**config.mk**
```make
export PLATFORM = asap7
export DESIGN_NAME = zports
export DESIGN_NICKNAME = d
export VERILOG_FILES = /design/src/rtl/zports_pkg.sv /design/src/rtl/zports_zsync2.sv /design/src/rtl/zports.sv
export SDC_FILE = /design/constraint.sdc
export NUM_CORES = 1
export LEC_CHECK = 0
export BUFFER_PORTS_ARGS = -buffer_cell BUFx2_ASAP7_75t_R
export CAP_MARGIN = 20
export CORE_ASPECT_RATIO = 1.25
export CORE_UTILIZATION = 51
export CORNER = TC
export CTS_BUF_LIST = BUFx16f_ASAP7_75t_R
export DETAILED_ROUTE_END_ITERATION = 6
export GPL_TIMING_DRIVEN = 0
export PLACE_DENSITY = 0.74
export SLEW_MARGIN = 5
export SYNTH_ARGS = -nofsm -noshare
export SYNTH_HDL_FRONTEND = slang
export SYNTH_SLANG_ARGS = --single-unit
```
**constraint.sdc**
```tcl
# times in ps, capacitances in fF
create_clock -name fclk -period 759 [get_ports fclk]
set_input_delay 37.95 -clock fclk [delete_from_list [all_inputs] [get_ports fclk]]
set_output_delay 37.95 -clock fclk [all_outputs]
set_load 1 [all_outputs]
```
**src/rtl/zports_pkg.sv**
```systemverilog
// Shared register map and bit positions for the zports register block.
package zports_pkg;

    typedef enum logic [1:0] {
        ADDR_SL811D = 2'd0,
        ADDR_CFG    = 2'd1,
        ADDR_INT    = 2'd2,
        ADDR_RST    = 2'd3
    } reg_addr_e;

    localparam int unsigned CFG_ROM_ENA     = 0;
    localparam int unsigned CFG_ROM_WIN     = 1;
    localparam int unsigned CFG_W5300_PORTS = 4;

    localparam int unsigned INT_FLAG_LSB = 0;
    localparam int unsigned INT_EN_LSB   = 2;
    localparam int unsigned INT_RAW_LSB  = 4;

    localparam int unsigned RST_W5300 = 0;
    localparam int unsigned RST_SL811 = 1;

    localparam logic [7:0] RD_RESERVED = 8'hFF;

endpackage

```
**src/rtl/zports_zsync2.sv**
```systemverilog
// Two-flop synchronizer with asynchronous high reset to a configurable value.
module zsync2 #(
    parameter int unsigned          WIDTH   = 1,
    parameter logic [WIDTH-1:0]     RST_VAL = '0
) (
    input  logic             clk,
    input  logic             rst,
    input  logic [WIDTH-1:0] d,
    output logic [WIDTH-1:0] q
);

    logic [WIDTH-1:0] meta;

    always_ff @(posedge clk or posedge rst) begin
        if (rst) begin
            meta <= RST_VAL;
            q    <= RST_VAL;
        end else begin
            meta <= d;
            q    <= meta;
        end
    end

endmodule

```
**src/rtl/zports.sv**
```systemverilog
// fclk-side port register block: CFG/INT/RST registers written from the
// asynchronous Z80 port bus, interrupt latching and timed chip resets.
module zports
    import zports_pkg::*;
#(
    parameter int unsigned RST_CYCLES = 1024
) (
    input  logic       fclk,
    input  logic       rst,
    input  logic       ports_wrena,
    input  logic       ports_wrstb_n,
    input  logic [1:0] ports_addr,
    input  logic [7:0] ports_wrdata,
    output logic [7:0] ports_rddata,
    output logic [1:0] rommap_win,
    output logic       rommap_ena,
    output logic       w5300_ports,
    input  logic       w5300_int_n,
    input  logic       sl811_intrq,
    output logic       zint_n,
    output logic       w5300_rst_n,
    output logic       sl811_rst_n
);

    localparam logic [15:0] CNT_LOAD = 16'(RST_CYCLES - 1);

    logic       stb_sync;
    logic       stb_hist;
    logic       commit;
    reg_addr_e  sel;
    logic       wr_cfg;
    logic       wr_int;
    logic       wr_rst;

    logic       w5300_sync_n;
    logic       sl811_sync;
    logic [1:0] raw_sync;
    logic [1:0] int_prev;
    logic [1:0] int_flag;
    logic [1:0] int_en;
    logic [1:0] int_rise;
    logic [1:0] int_clr;

    logic [1:0]  rst_mask;
    logic [15:0] rst_cnt;
    logic        cnt_live;

    logic unused_wrdata_bits;
    assign unused_wrdata_bits = &{1'b0, ports_wrdata[7:5]};

    zsync2 #(.WIDTH(1), .RST_VAL(1'b1)) u_stb_sync (
        .clk (fclk),
        .rst (rst),
        .d   (ports_wrstb_n),
        .q   (stb_sync)
    );

    zsync2 #(.WIDTH(1), .RST_VAL(1'b1)) u_w5300_sync (
        .clk (fclk),
        .rst (rst),
        .d   (w5300_int_n),
        .q   (w5300_sync_n)
    );

    zsync2 #(.WIDTH(1), .RST_VAL(1'b0)) u_sl811_sync (
        .clk (fclk),
        .rst (rst),
        .d   (sl811_intrq),
        .q   (sl811_sync)
    );

    always_ff @(posedge fclk or posedge rst) begin
        if (rst) begin
            stb_hist <= 1'b1;
        end else begin
            stb_hist <= stb_sync;
        end
    end

    // Address/data are sampled raw: they have been stable for the whole
    // synchronizer delay by the time the falling strobe edge is seen.
    always_comb begin
        sel    = reg_addr_e'(ports_addr);
        commit = ~stb_sync & stb_hist & ports_wrena;
        wr_cfg = commit && (sel == ADDR_CFG);
        wr_int = commit && (sel == ADDR_INT);
        wr_rst = commit && (sel == ADDR_RST);
    end

    always_ff @(posedge fclk or posedge rst) begin
        if (rst) begin
            rommap_ena  <= 1'b0;
            rommap_win  <= 2'b00;
            w5300_ports <= 1'b0;
        end else if (wr_cfg) begin
            rommap_ena  <= ports_wrdata[CFG_ROM_ENA];
            rommap_win  <= ports_wrdata[CFG_ROM_WIN +: 2];
            w5300_ports <= ports_wrdata[CFG_W5300_PORTS];
        end
    end

    always_comb begin
        raw_sync = {sl811_sync, ~w5300_sync_n};
        int_rise = raw_sync & ~int_prev;
        int_clr  = wr_int ? ports_wrdata[INT_FLAG_LSB +: 2] : '0;
    end

    // Rising edge is ORed in after the clear so a coincident edge survives.
    always_ff @(posedge fclk or posedge rst) begin
        if (rst) begin
            int_prev <= '0;
            int_flag <= '0;
            int_en   <= '0;
            zint_n   <= 1'b1;
        end else begin
            int_prev <= raw_sync;
            int_flag <= (int_flag & ~int_clr) | int_rise;
            if (wr_int) begin
                int_en <= ports_wrdata[INT_EN_LSB +: 2];
            end
            zint_n <= ~|(int_flag & int_en);
        end
    end

    assign cnt_live = (rst_cnt != '0);

    always_ff @(posedge fclk or posedge rst) begin
        if (rst) begin
            rst_mask    <= '1;
            rst_cnt     <= CNT_LOAD;
            w5300_rst_n <= 1'b0;
            sl811_rst_n <= 1'b0;
        end else begin
            if (wr_rst && (ports_wrdata[1:0] != 2'b00)) begin
                rst_mask <= rst_mask | ports_wrdata[1:0];
                rst_cnt  <= CNT_LOAD;
            end else if (cnt_live) begin
                rst_cnt <= rst_cnt - 16'd1;
            end else begin
                rst_mask <= '0;
            end
            w5300_rst_n <= ~(rst_mask[RST_W5300] & cnt_live);
            sl811_rst_n <= ~(rst_mask[RST_SL811] & cnt_live);
        end
    end

    always_comb begin
        ports_rddata = RD_RESERVED;
        case (sel)
            ADDR_CFG: begin
                ports_rddata                     = '0;
                ports_rddata[CFG_ROM_ENA]        = rommap_ena;
                ports_rddata[CFG_ROM_WIN +: 2]   = rommap_win;
                ports_rddata[CFG_W5300_PORTS]    = w5300_ports;
            end
            ADDR_INT: begin
                ports_rddata                     = '0;
                ports_rddata[INT_FLAG_LSB +: 2]  = int_flag;
                ports_rddata[INT_EN_LSB +: 2]    = int_en;
                ports_rddata[INT_RAW_LSB +: 2]   = raw_sync;
            end
            ADDR_RST: begin
                ports_rddata      = '0;
                ports_rddata[1:0] = rst_mask;
            end
            default: ports_rddata = RD_RESERVED;
        endcase
    end

endmodule

```
==> results of run 1 <==
## final timing paths
kind,to,start,cells after the start,slack (ps)
max,rst_cnt[10]$_DFFE_PP0P_,rst_cnt[1]$_DFFE_PP1P_,6,496
max in group asynchronous,rst_cnt[2]$_DFFE_PP1P_,rst,3,653
min reg2reg,u_stb_sync.q$_DFF_PP1_,u_stb_sync.meta$_DFF_PP1_,1,48
min in group asynchronous,u_sl811_sync.q$_DFF_PP0_,rst,2,19
min,u_w5300_sync.meta$_DFF_PP1_,w5300_int_n,2,17
max reg2reg,rst_cnt[10]$_DFFE_PP0P_,rst_cnt[1]$_DFFE_PP1P_,6,496
## per-layer routing
metal	vias up	wire length, um	global-route usage (%)
M5	0	16	2.59
M7	-	0	0
M2	1065	173	13.7
M1	730	-	-
M4	17	23	2.14
M6	0	0	0
M3	61	238	13.9
## kinds of logic (layout without fill, tap and decap cells)
kind of cell / count (synthesis) / in the layout / share of synthesized area [%]
DFF: 38 / 38 / 51.2
other: 1 / 38 / 0.155
buffers and inverters: 40 / 77 / 8.80
and+or+nand+nor: 53 / 53 / 19.7
AOI/OAI and AO/OA: 51 / 51 / 20.1
## through the flow
| step | utilization, % | instance area [um^2] | cells | power, uW |
|---|---|---|---|---|
| global placement | 62.5 | 33.3 | 305 | 119 |
| CTS | 66.8 | 35.6 | 317 | 192 |
| floorplan | - | 29.8 | 220 | 111 |
| global route | 66.8 | 35.6 | 317 | 197 |
| finish | 66.8 | 35.6 | 317 | 191 |
| detailed placement | 63.0 | 33.6 | 306 | 121 |
## worst register-to-register path, stage delays in order, from the launching register on
cell and delay [ps]:
DFFASRHQNx1 71, AND4x1 41, BUFx6f 24, AND4x1 35, BUFx6f 23, OR5x1 24, AND3x2 28
## registers in the layout, indices dropped and copies added, names as in the netlist
signal and cells:
int_en 2, int_flag 2, int_prev 2, rommap_ena 1
rommap_win 2, rst_cnt 16, rst_mask 2, sl811_rst_n 1
stb_hist 1, u_sl811_sync.meta 1, u_sl811_sync.q 1, u_stb_sync.meta 1
u_stb_sync.q 1, u_w5300_sync.meta 1, u_w5300_sync.q 1, w5300_ports 1
w5300_rst_n 1, zint_n 1
## power groups by stage
stage	Combinational (uW)	Sequential, uW	Clock, uW
global route	45.7	77.3	73.7
CTS	43.5	76.6	72.3
floorplan	35.6	75.9	0
finish	43.4	76.6	71.4
global placement	42.0	77.3	0
detailed placement	43.2	77.4	0
## cells in the mapped netlist (all sizes together), types with 2 or more instances
cell type / instances / area share [%]
OR3: 6 / 1.9
AOI21: 6 / 2.5
DFFASRHQN: 38 / 51
AOI22: 2 / 1.0
AO21: 18 / 5.8
AND5: 4 / 2.3
AND4: 5 / 1.9
AND3: 7 / 2.2
OR2: 3 / 1.1
OR4: 3 / 1.2
NOR2: 2 / 0.62
NAND3: 3 / 1.7
OA21: 12 / 4.4
AO22: 2 / 1.0
OAI21: 7 / 2.9
AND2: 6 / 1.9
INV: 31 / 4.9
BUF: 9 / 3.9
NAND2: 10 / 3.3
OR5: 4 / 1.7
## area by class of cell
class                      count  area [um^2]  area share, %
tie                           38         1.66           4.66
tap                           60         1.75           4.91
clock inverter                 3        0.204          0.573
multi-input combinational    104         11.2           31.5
sequential                    38         14.4           40.4
timing repair buffer          29         2.30           6.46
inverter                      31         1.39           3.89
clock buffer                   5         1.60           4.50
buffer                         9         1.11           3.11
## placed cells by master (no fill, tap or decap), types with 2 or more instances in the layout
master       Yosys  layout
AND3x1           6       6
BUFx6f           3       3
NAND3x1          3       3
AO22x2           2       2
INVx1           30      29
AND5x1           3       3
OR5x1            4       4
BUFx16f          0       5
TIEHIx1          1      38
INVx2            1       4
AND2x2           6       6
BUFx2            2      30
BUFx3            3       3
OR2x4            2       2
AO21x2           4       4
AOI22x1          2       2
AOI21x1          6       6
AND4x1           4       4
DFFASRHQNx1     38      38
AO21x1          14      14
BUFx12f          1       2
OA21x2          12      12
NAND2x1          9       9
OR3x1            6       6
NOR2x1           2       2
OR4x2            2       2
OAI21x1          7       7
## repair_timing
action / 4_1_cts / 5_1_grt
setup buffers: 0 / 0
hold buffers: 3 / 0
endpoints found under the hold margin: 3 / 0
==> impl_metrics.csv, run 1 <==
group,metric,value,unit
run_status,outcome,"finished clean",
route,dr.pass1.iters,3,
sta,finalWorstSetupSlack,496,ps
placed_design,gp_congestion,0.539,
route,drc,0,
cts,cts.sinks,38,
yosys,synthesis.area,28.2,um^2
critical_path,cpLargestDelayFamily,"simple AND/OR/NAND/NOR gates",
placed_design,io_buffers,25,
route,via_count,1873,
sta,finalSetupTns,0,ps
sta,worstMarginPinSlew,106,ps
pwr,intPower,136,uW
sta,finalSetupViolCount,0,
grt,grt_pass1_vias,1823,
floorplanning,fp.coreArea,53.4,um^2
pwr,vdd_drop_max,2050,uV
route,avgRoutedWirePerCell,1.42,um
worst_hold_path,hp-class,"in -> reg",
critical_path,critPathKind,"reg -> reg",
layout,area.growth.synth_to_final,26.6,%
pwr,powerDensity,5370,mW/mm^2
pwr,p_sw,55.3,uW
critical_path,crit_buf_inv,2,
floorplanning,rows,30,
floorplanning,num_io_pins,31,
sta,fmax,3800,MHz
critical_path,end_kind,"register",
route,ant_nets,0,
cts,cts_htree_levels,2,
yosys,ys_types,36,
pwr,p_leak,0.0262,uW
pwr,seq_power_share,40.0,%
sta,fin_crit_sh,34.7,%
layout,num_antenna_cells,0,
cts,cts_resized,0,
sta,fin_crit,263,ps
floorplanning,initial_core_util,52.8,%
flow_run,max_cap_viol_count,0,
critical_path,crit_arrival,285,ps
floorplanning,dieHeight,10.3,um
critical_path,crit_chain,"AND4x1, BUFx6f, AND4x1, BUFx6f, OR5x1, AND3x2",
floorplanning,chipWidth,8.65,um
critical_path,crit_slowest_cell,"DFFASRHQNx1",
yosys,syn_avg_cell_area,0.154,um^2
layout,fillers,294,
grt,grt_pass1_wl,776,um
cts,clkLatencyLatePin,40,ps
floorplanning,dieArea,89.1,um^2
pwr,p_clk_share,37.3,%
critical_path,start_kind,"register",
sta,hold_viol,0,
yosys,synth_seq_area_share,51.2,%
sta,relSlewSlack,67.0,%
grt,grt_max_degree,21,
yosys,postSynthCellCount,183,
cts,root_buffer,"BUFx16f",
cts,clkSlewWorstSetupHoldPaths,11,ps
layout,fin_nets,272,
placed_design,hpwl,334,um
pwr,p_sw_share,28.9,%
placed_design,pre_cts_slack,497,ps
route,totalWireLength,451,um
sta,fin_skew,2.93,ps
sta,final-max-slew-violation-count,0,
route,drt_iter0_markers,31,
cts,clk_path_buf_depth,2,
grt,grt_overflow,0,
cts,cts_inserted_buffers,5,
critical_path,critical_path.max_stage_delay,71,ps
yosys,ys.flop_type,"DFFASRHQNx1",
sta,rsz0062_at_grt,"false",
layout,layout-drive-gt1-share,33.1,%
sta,holdWs,16.7,ps
cts,cts_tree,"built",
yosys,synth-seq-cells,38,
yosys,yosys_warnings,1,
critical_path,cp.required,780,ps
pwr,pwr-share-comb,22.7,%
route,vias_per_cell,5.91,
grt,track_usage,6.64,%
critical_path,cp_max_fo,10,
yosys,synthArstFlopShare,100,%
Note: power is estimated with default switching activity, not from simulation.
==> inputs of run 2 (changes only) <==
PLACE_DENSITY = 0.76   (was 0.74)
clock period = 235 ps   (was 759 ps; I/O delays follow)
==> run 2 against run 1 <==
  * The flow now finishes with violations (setup timing)
  * Die area stayed put
  * Via count is 5.2% higher
  * Final area is 5.8% higher
  * Clock power grew to 3.3 times the previous value
  * Sequential cell count is the same
  * Register-to-register slack worse by 510 ps
  * Non-clock buffer count rose by 18
  * First-iteration DRC count is 26% higher
==> impl_metrics.csv, run 2 (synthesis results as in run 1) <==
group,metric,value,unit
grt,grt_pass1_wl,780,um
layout,final_cells,335,
cts,cts_tree,"built",
cts,cts_inserted_buffers,5,
floorplanning,fp.coreArea,53.4,um^2
flow_run,max_cap_viol_count,0,
pwr,p_sw_share,29.5,%
sta,final-max-slew-violation-count,0,
floorplanning,dieHeight,10.3,um
pwr,intPower,461,uW
pwr,vdd_drop_max,5310,uV
placed_design,pre_cts_slack,-25.9,ps
sta,fin_crit,253,ps
critical_path,r2r-end,"rst_cnt[10]$_DFFE_PP0P_",
floorplanning,chipWidth,8.65,um
critical_path,crit_arrival,274,ps
route,ant_nets,0,
placed_design,gp_congestion,0.517,
sta,fin_crit_sh,107,%
cts,root_buffer,"BUFx16f",
sta,finalWorstSetupSlack,-17.6,ps
layout,area.growth.synth_to_final,34.0,%
route,totalWireLength,478,um
sta,relSlewSlack,75.5,%
route,drt_iter0_markers,39,
route,via_count,1971,
layout,layout-drive-gt1-share,38.5,%
pwr,seq_power_share,37.2,%
cts,clk_path_buf_depth,2,
layout,layout_common_cells,"DFFASRHQNx1, TIEHIx1, BUFx2",
placed_design,io_buffers,25,
worst_hold_path,whs_path_depth,2,
critical_path,reg2reg_slack,-18,ps
floorplanning,rows,30,
route,drc,0,
pwr,powerDensity,17300,mW/mm^2
critical_path,reg2reg_depth,6,
worst_hold_path,worstHoldStart,"ports_wrdata[1]",
critical_path,critPathKind,"reg -> reg",
cts,clkLatencyLatePin,40,ps
sta,fmax,3960,MHz
sta,hold_viol,0,
grt,track_usage,6.68,%
critical_path,end_kind,"register",
worst_hold_path,hp-class,"in -> reg",
layout,largest-register,"rst_cnt",
run_status,violations,"setup timing",
layout,fin_nets,290,
pwr,pwr-share-comb,26.6,%
sta,rsz0062_at_grt,"true",
pwr,p_sw,193,uW
route,vias_per_cell,5.88,
pwr,p_clk_share,36.1,%
critical_path,crit_buf_inv,2,
layout,num_antenna_cells,0,
placed_design,dp.cells,306,
critical_path,crit_chain,"AND4x1, BUFx6f, AND4x1, BUFx6f, OR5x1, AND3x2",
route,dr.pass1.iters,2,
grt,grt_pass1_vias,1803,
worst_hold_path,hold_end,"rst_mask[1]$_DFFE_PP1P_",
floorplanning,dieArea,89.1,um^2
critical_path,cpLargestDelayFamily,"simple AND/OR/NAND/NOR gates",
floorplanning,initial_core_util,52.8,%
placed_design,hpwl,337,um
critical_path,critical_path.max_stage_delay,67,ps
critical_path,r2r-start,"rst_cnt[3]$_DFFE_PP1P_",
cts,cts.sinks,38,
critical_path,crit_slowest_cell,"DFFASRHQNx1",
sta,worstMarginPinSlew,78.4,ps
pwr,p_leak,0.0290,uW
route,avgRoutedWirePerCell,1.43,um
cts,cts_htree_levels,2,
critical_path,cp_max_fo,9,
grt,grt_max_degree,26,
floorplanning,num_io_pins,31,
run_status,outcome,"finished with violations",
cts,clkSlewWorstSetupHoldPaths,11,ps
critical_path,start_kind,"register",
sta,fin_skew,2.41,ps
grt,grt_overflow,0,
sta,finalSetupViolCount,15,
critical_path,cp.required,257,ps
critical_path,crit_start,"rst_cnt[3]$_DFFE_PP1P_",
layout,largest_reg_flops,16,
-- run 2: cell count changes in the layout (fill, tap and decap cells not counted), sizes merged --
cell / delta
BUF: +18
-- run 2: stage by stage --
| stage | hold slack (ps) | util [%] | cell area, um^2 | power (uW) | setup TNS [ps] |
|---|---|---|---|---|---|
| floorplan | 1.37 | - | 30.1 | 363 | -138 |
| global placement | 17.2 | 63.0 | 33.6 | 389 | -415 |
| detailed placement | 17.2 | 63.7 | 34.0 | 393 | -326 |
| CTS | 2.87 | 69.7 | 37.2 | 644 | -281 |
| global route | 2.50 | 70.7 | 37.7 | 673 | -197 |
| finish | 3.26 | 70.7 | 37.7 | 654 | -148 |
-- run 2: cell type report --
| cell class | instances | area, um^2 |
|---|---|---|
| Fill cell | 266 | 15.6 |
| Tie cell | 38 | 1.66 |
| Inverter | 31 | 1.39 |
| Timing Repair Buffer | 48 | 3.92 |
| Sequential cell | 38 | 14.4 |
| Clock inverter | 3 | 0.248 |
| Clock buffer | 5 | 1.60 |
| Multi-Input combinational cell | 104 | 11.7 |
| Buffer | 8 | 1.02 |
| Tap cell | 60 | 1.75 |
-- run 2: power by group through the flow --
| stage | Clock [uW] | Combinational [uW] | Sequential [uW] |
|---|---|---|---|
| floorplan | 0 | 116 | 247 |
| global placement | 0 | 137 | 252 |
| detailed placement | 0 | 141 | 252 |
| CTS | 239 | 162 | 244 |
| global route | 245 | 183 | 245 |
| finish | 236 | 174 | 243 |
-- run 2: repair_timing --
action / 4_1_cts / 5_1_grt
hold endpoints to repair: 20 / 0
hold buffers: 10 / 0
resized for setup: 1 / 2
pin swaps: 4 / 3
setup buffers: 6 / 6
endpoints found under the setup margin: 17 / 20
-- run 2: layer usage --
layer	vias to the layer above	global-route usage, %	wire [um]
M1	765	-	-
M2	1092	13.3	159
M3	96	14.5	257
M4	18	2.01	43
M5	0	2.54	17
M6	0	0	0
M7	-	0	0
-- run 2: how the worst max path moves through the flow --
stage	end	cells past startpoint	slack [ps]
floorplan	rst_cnt[10]$_DFFE_PP0P_	6	-15
global placement	rst_cnt[10]$_DFFE_PP0P_	6	-25
detailed placement	rst_cnt[10]$_DFFE_PP0P_	6	-26
CTS	rst_cnt[10]$_DFFE_PP0P_	6	-23
global route	rst_cnt[10]$_DFFE_PP0P_	6	-20
finish	rst_cnt[10]$_DFFE_PP0P_	6	-18
==> inputs of run 3 (changes only) <==
CORE_ASPECT_RATIO = unset   (was 1.25)
==> run 3 against run 2 <==
  * The run still ends with setup timing unresolved
  * Register-to-register slack better by 13 ps
  * Clock skew is 0.17 ps higher
  * Final area is 2.4% higher
  * Fmax is 5.3% higher
  * First-iteration DRC count is 38% lower
  * Worst hold slack better by 0.66 ps
  * Non-clock buffer count is 12 higher
  * Power is 2.7% higher
  * Critical endpoint unchanged
  * Largest power group unchanged
==> impl_metrics.csv, run 3 (synthesis results as in run 1) <==
group,metric,value,unit
layout,regArea,14.4,um^2
critical_path,crit_slowest_cell,"DFFASRHQNx1",
critical_path,crit_path_end,"rst_cnt[10]$_DFFE_PP0P_",
sta,finalSetupTns,-29.0,ps
floorplanning,chipWidth,9.43,um
critical_path,cp.required,257,ps
grt,track_usage,7.30,%
route,drt-m2-wl,183,um
route,drt_iter0_markers,24,
critical_path,reg2reg_depth,6,
placed_design,pre_cts_slack,-23.9,ps
layout,largest-register,"rst_cnt",
placed_design,hpwl,337,um
floorplanning,fp.coreArea,53.9,um^2
cts,cts.sinks,38,
sta,rsz0062_at_grt,"true",
sta,fin_crit_sh,102,%
route,dr.pass1.iters,2,
critical_path,r2r-end,"rst_cnt[10]$_DFFE_PP0P_",
pwr,powerDensity,17400,mW/mm^2
pwr,p_leak,0.0311,uW
critical_path,r2r-start,"rst_cnt[3]$_DFFE_PP1P_",
layout,layout_common_cells,"BUFx2, DFFASRHQNx1, TIEHIx1",
layout,fillers,286,
layout,multi_input_area,11.7,um^2
cts,cts_tree,"built",
floorplanning,rows,27,
grt,grt_max_degree,24,
critical_path,critical_path.max_stage_delay,60,ps
critical_path,crit_start,"rst_cnt[3]$_DFFE_PP1P_",
floorplanning,initial_core_util,52.2,%
layout,largest_reg_flops,16,
pwr,intPower,473,uW
sta,worstMarginPinSlew,90.7,ps
pwr,seq_power_share,35.5,%
worst_hold_path,hp-class,"in -> reg",
cts,clkSlewWorstSetupHoldPaths,11,ps
critical_path,end_kind,"register",
sta,finalWorstSetupSlack,-4.93,ps
critical_path,cpLargestDelayFamily,"simple AND/OR/NAND/NOR gates",
route,vias_per_cell,5.96,
layout,area.growth.synth_to_final,37.2,%
route,wl_m3,264,um
run_status,outcome,"finished with violations",
grt,grt_pass1_wl,835,um
route,drc,0,
layout,layout-drive-gt1-share,40.8,%
critical_path,crit_arrival,262,ps
critical_path,reg2reg_slack,-5,ps
cts,root_buffer,"BUFx16f",
grt,grt_overflow,0,
route,ant_nets,0,
route,totalWireLength,499,um
sta,relSlewSlack,71.7,%
floorplanning,dieHeight,9.43,um
route,via_count,2031,
floorplanning,dieArea,88.9,um^2
critical_path,start_kind,"register",
placed_design,place_area,33.8,um^2
pwr,p_total,671,uW
placed_design,io_buffers,25,
layout,num_antenna_cells,0,
run_status,violations,"setup timing",
placed_design,gp_congestion,0.566,
sta,hold_viol,0,
pwr,vdd_drop_max,6150,uV
sta,finalSetupViolCount,13,
sta,final-max-slew-violation-count,0,
worst_hold_path,worstHoldStart,"ports_wrdata[1]",
critical_path,crit_chain,"AND4x1, BUFx6f, AND4x1, BUFx6f, OR5x1, AND3x2",
cts,cts_htree_levels,2,
sta,fin_crit,240,ps
critical_path,critPathKind,"reg -> reg",
cts,clk_path_buf_depth,2,
pwr,p_sw_share,29.5,%
sta,fmax,4170,MHz
pwr,pwr-share-comb,29.2,%
route,avgRoutedWirePerCell,1.46,um
layout,post-route-util,71.6,%
layout,fin_nets,302,
sta,fin_skew,2.57,ps
flow_run,max_cap_viol_count,0,
grt,grt_pass1_vias,1930,
pwr,p_clk_share,35.3,%
critical_path,cp_max_fo,5,
floorplanning,num_io_pins,31,
cts,clkLatencyLatePin,40,ps
layout,final_area,38.6,um^2
cts,cts_inserted_buffers,5,
route,wl_m4,39,um
critical_path,crit_buf_inv,2,
critical_path,crit_cells,6,
pwr,p_sw,198,uW
run 3: changes by cell type in the layout (fill, tap and decap cells not counted):
cell,before,now
AND3x1,5,6
INVx5,0,1
INVx4,2,0
INVx3,1,2
BUFx3,14,24
BUFx6f,3,4
AND3x2,2,1
BUFx2,37,38
run 3: area by class of cell:
type / instances / share of cell area [%]
well taps: 54 / 4.08
tie cells: 38 / 4.30
multi-input cells: 104 / 30.3
clock buffers: 5 / 4.15
flip-flops and latches: 38 / 37.3
inverters: 31 / 3.59
repair buffers: 59 / 12.8
plain buffers: 9 / 2.87
clock inverters: 3 / 0.642
run 3: per-stage QoR:
stage / std cells / hold WS (ps)
6_report: 341 / 3.92
4_1_cts: 337 / 3.06
2_1_floorplan: 220 / 1.37
3_5_place_dp: 300 / 17.2
5_1_grt: 341 / 2.41
3_3_place_gp: 299 / 17.2
run 3: worst reg2reg max path, stage delays in order (launching register included):
cell and delay (ps):
DFFASRHQNx1 60, AND4x1 36, BUFx6f 20, AND4x1 35
BUFx6f 24, OR5x1 20, AND3x2 27
run 3: repair_timing:
action                     CTS  global route
hold endpoints to repair    12             0
setup endpoints to repair   17            17
resized for setup            1             1
pin swaps                    6             6
cloned                       1             0
setup buffers               18             4
hold buffers                10             0
run 3: metal layers:
metal | GRT usage [%] | vias to the layer above | part of all wire [%]
M1 | - | 789 | -
M2 | 15.1 | 1137 | 37
M3 | 15.5 | 87 | 53
M4 | 2.79 | 18 | 7.8
M5 | 1.90 | 0 | 2.2
M6 | 0 | 0 | 0
M7 | 0 | - | 0
run 3: worst min path at each step:
| stage | endpoint | slack [ps] | depth (start not counted) |
|---|---|---|---|
| after floorplan | u_sl811_sync.meta$_DFF_PP0_ | 1 | 0 |
| after global placement | u_w5300_sync.meta$_DFF_PP1_ | 17 | 1 |
| after detailed placement | u_sl811_sync.meta$_DFF_PP0_ | 17 | 1 |
| after CTS | rst_mask[1]$_DFFE_PP1P_ | 3 | 2 |
| after global routing | rst_mask[1]$_DFFE_PP1P_ | 2 | 2 |
| final | rst_mask[1]$_DFFE_PP1P_ | 4 | 2 |
run 3: power by group through the flow:
stage	sequential [uW]	clock, uW	combinational (uW)
global route	240	246	204
floorplan	247	0	116
CTS	238	238	183
global placement	251	0	137
detailed placement	252	0	141
finish	238	237	196
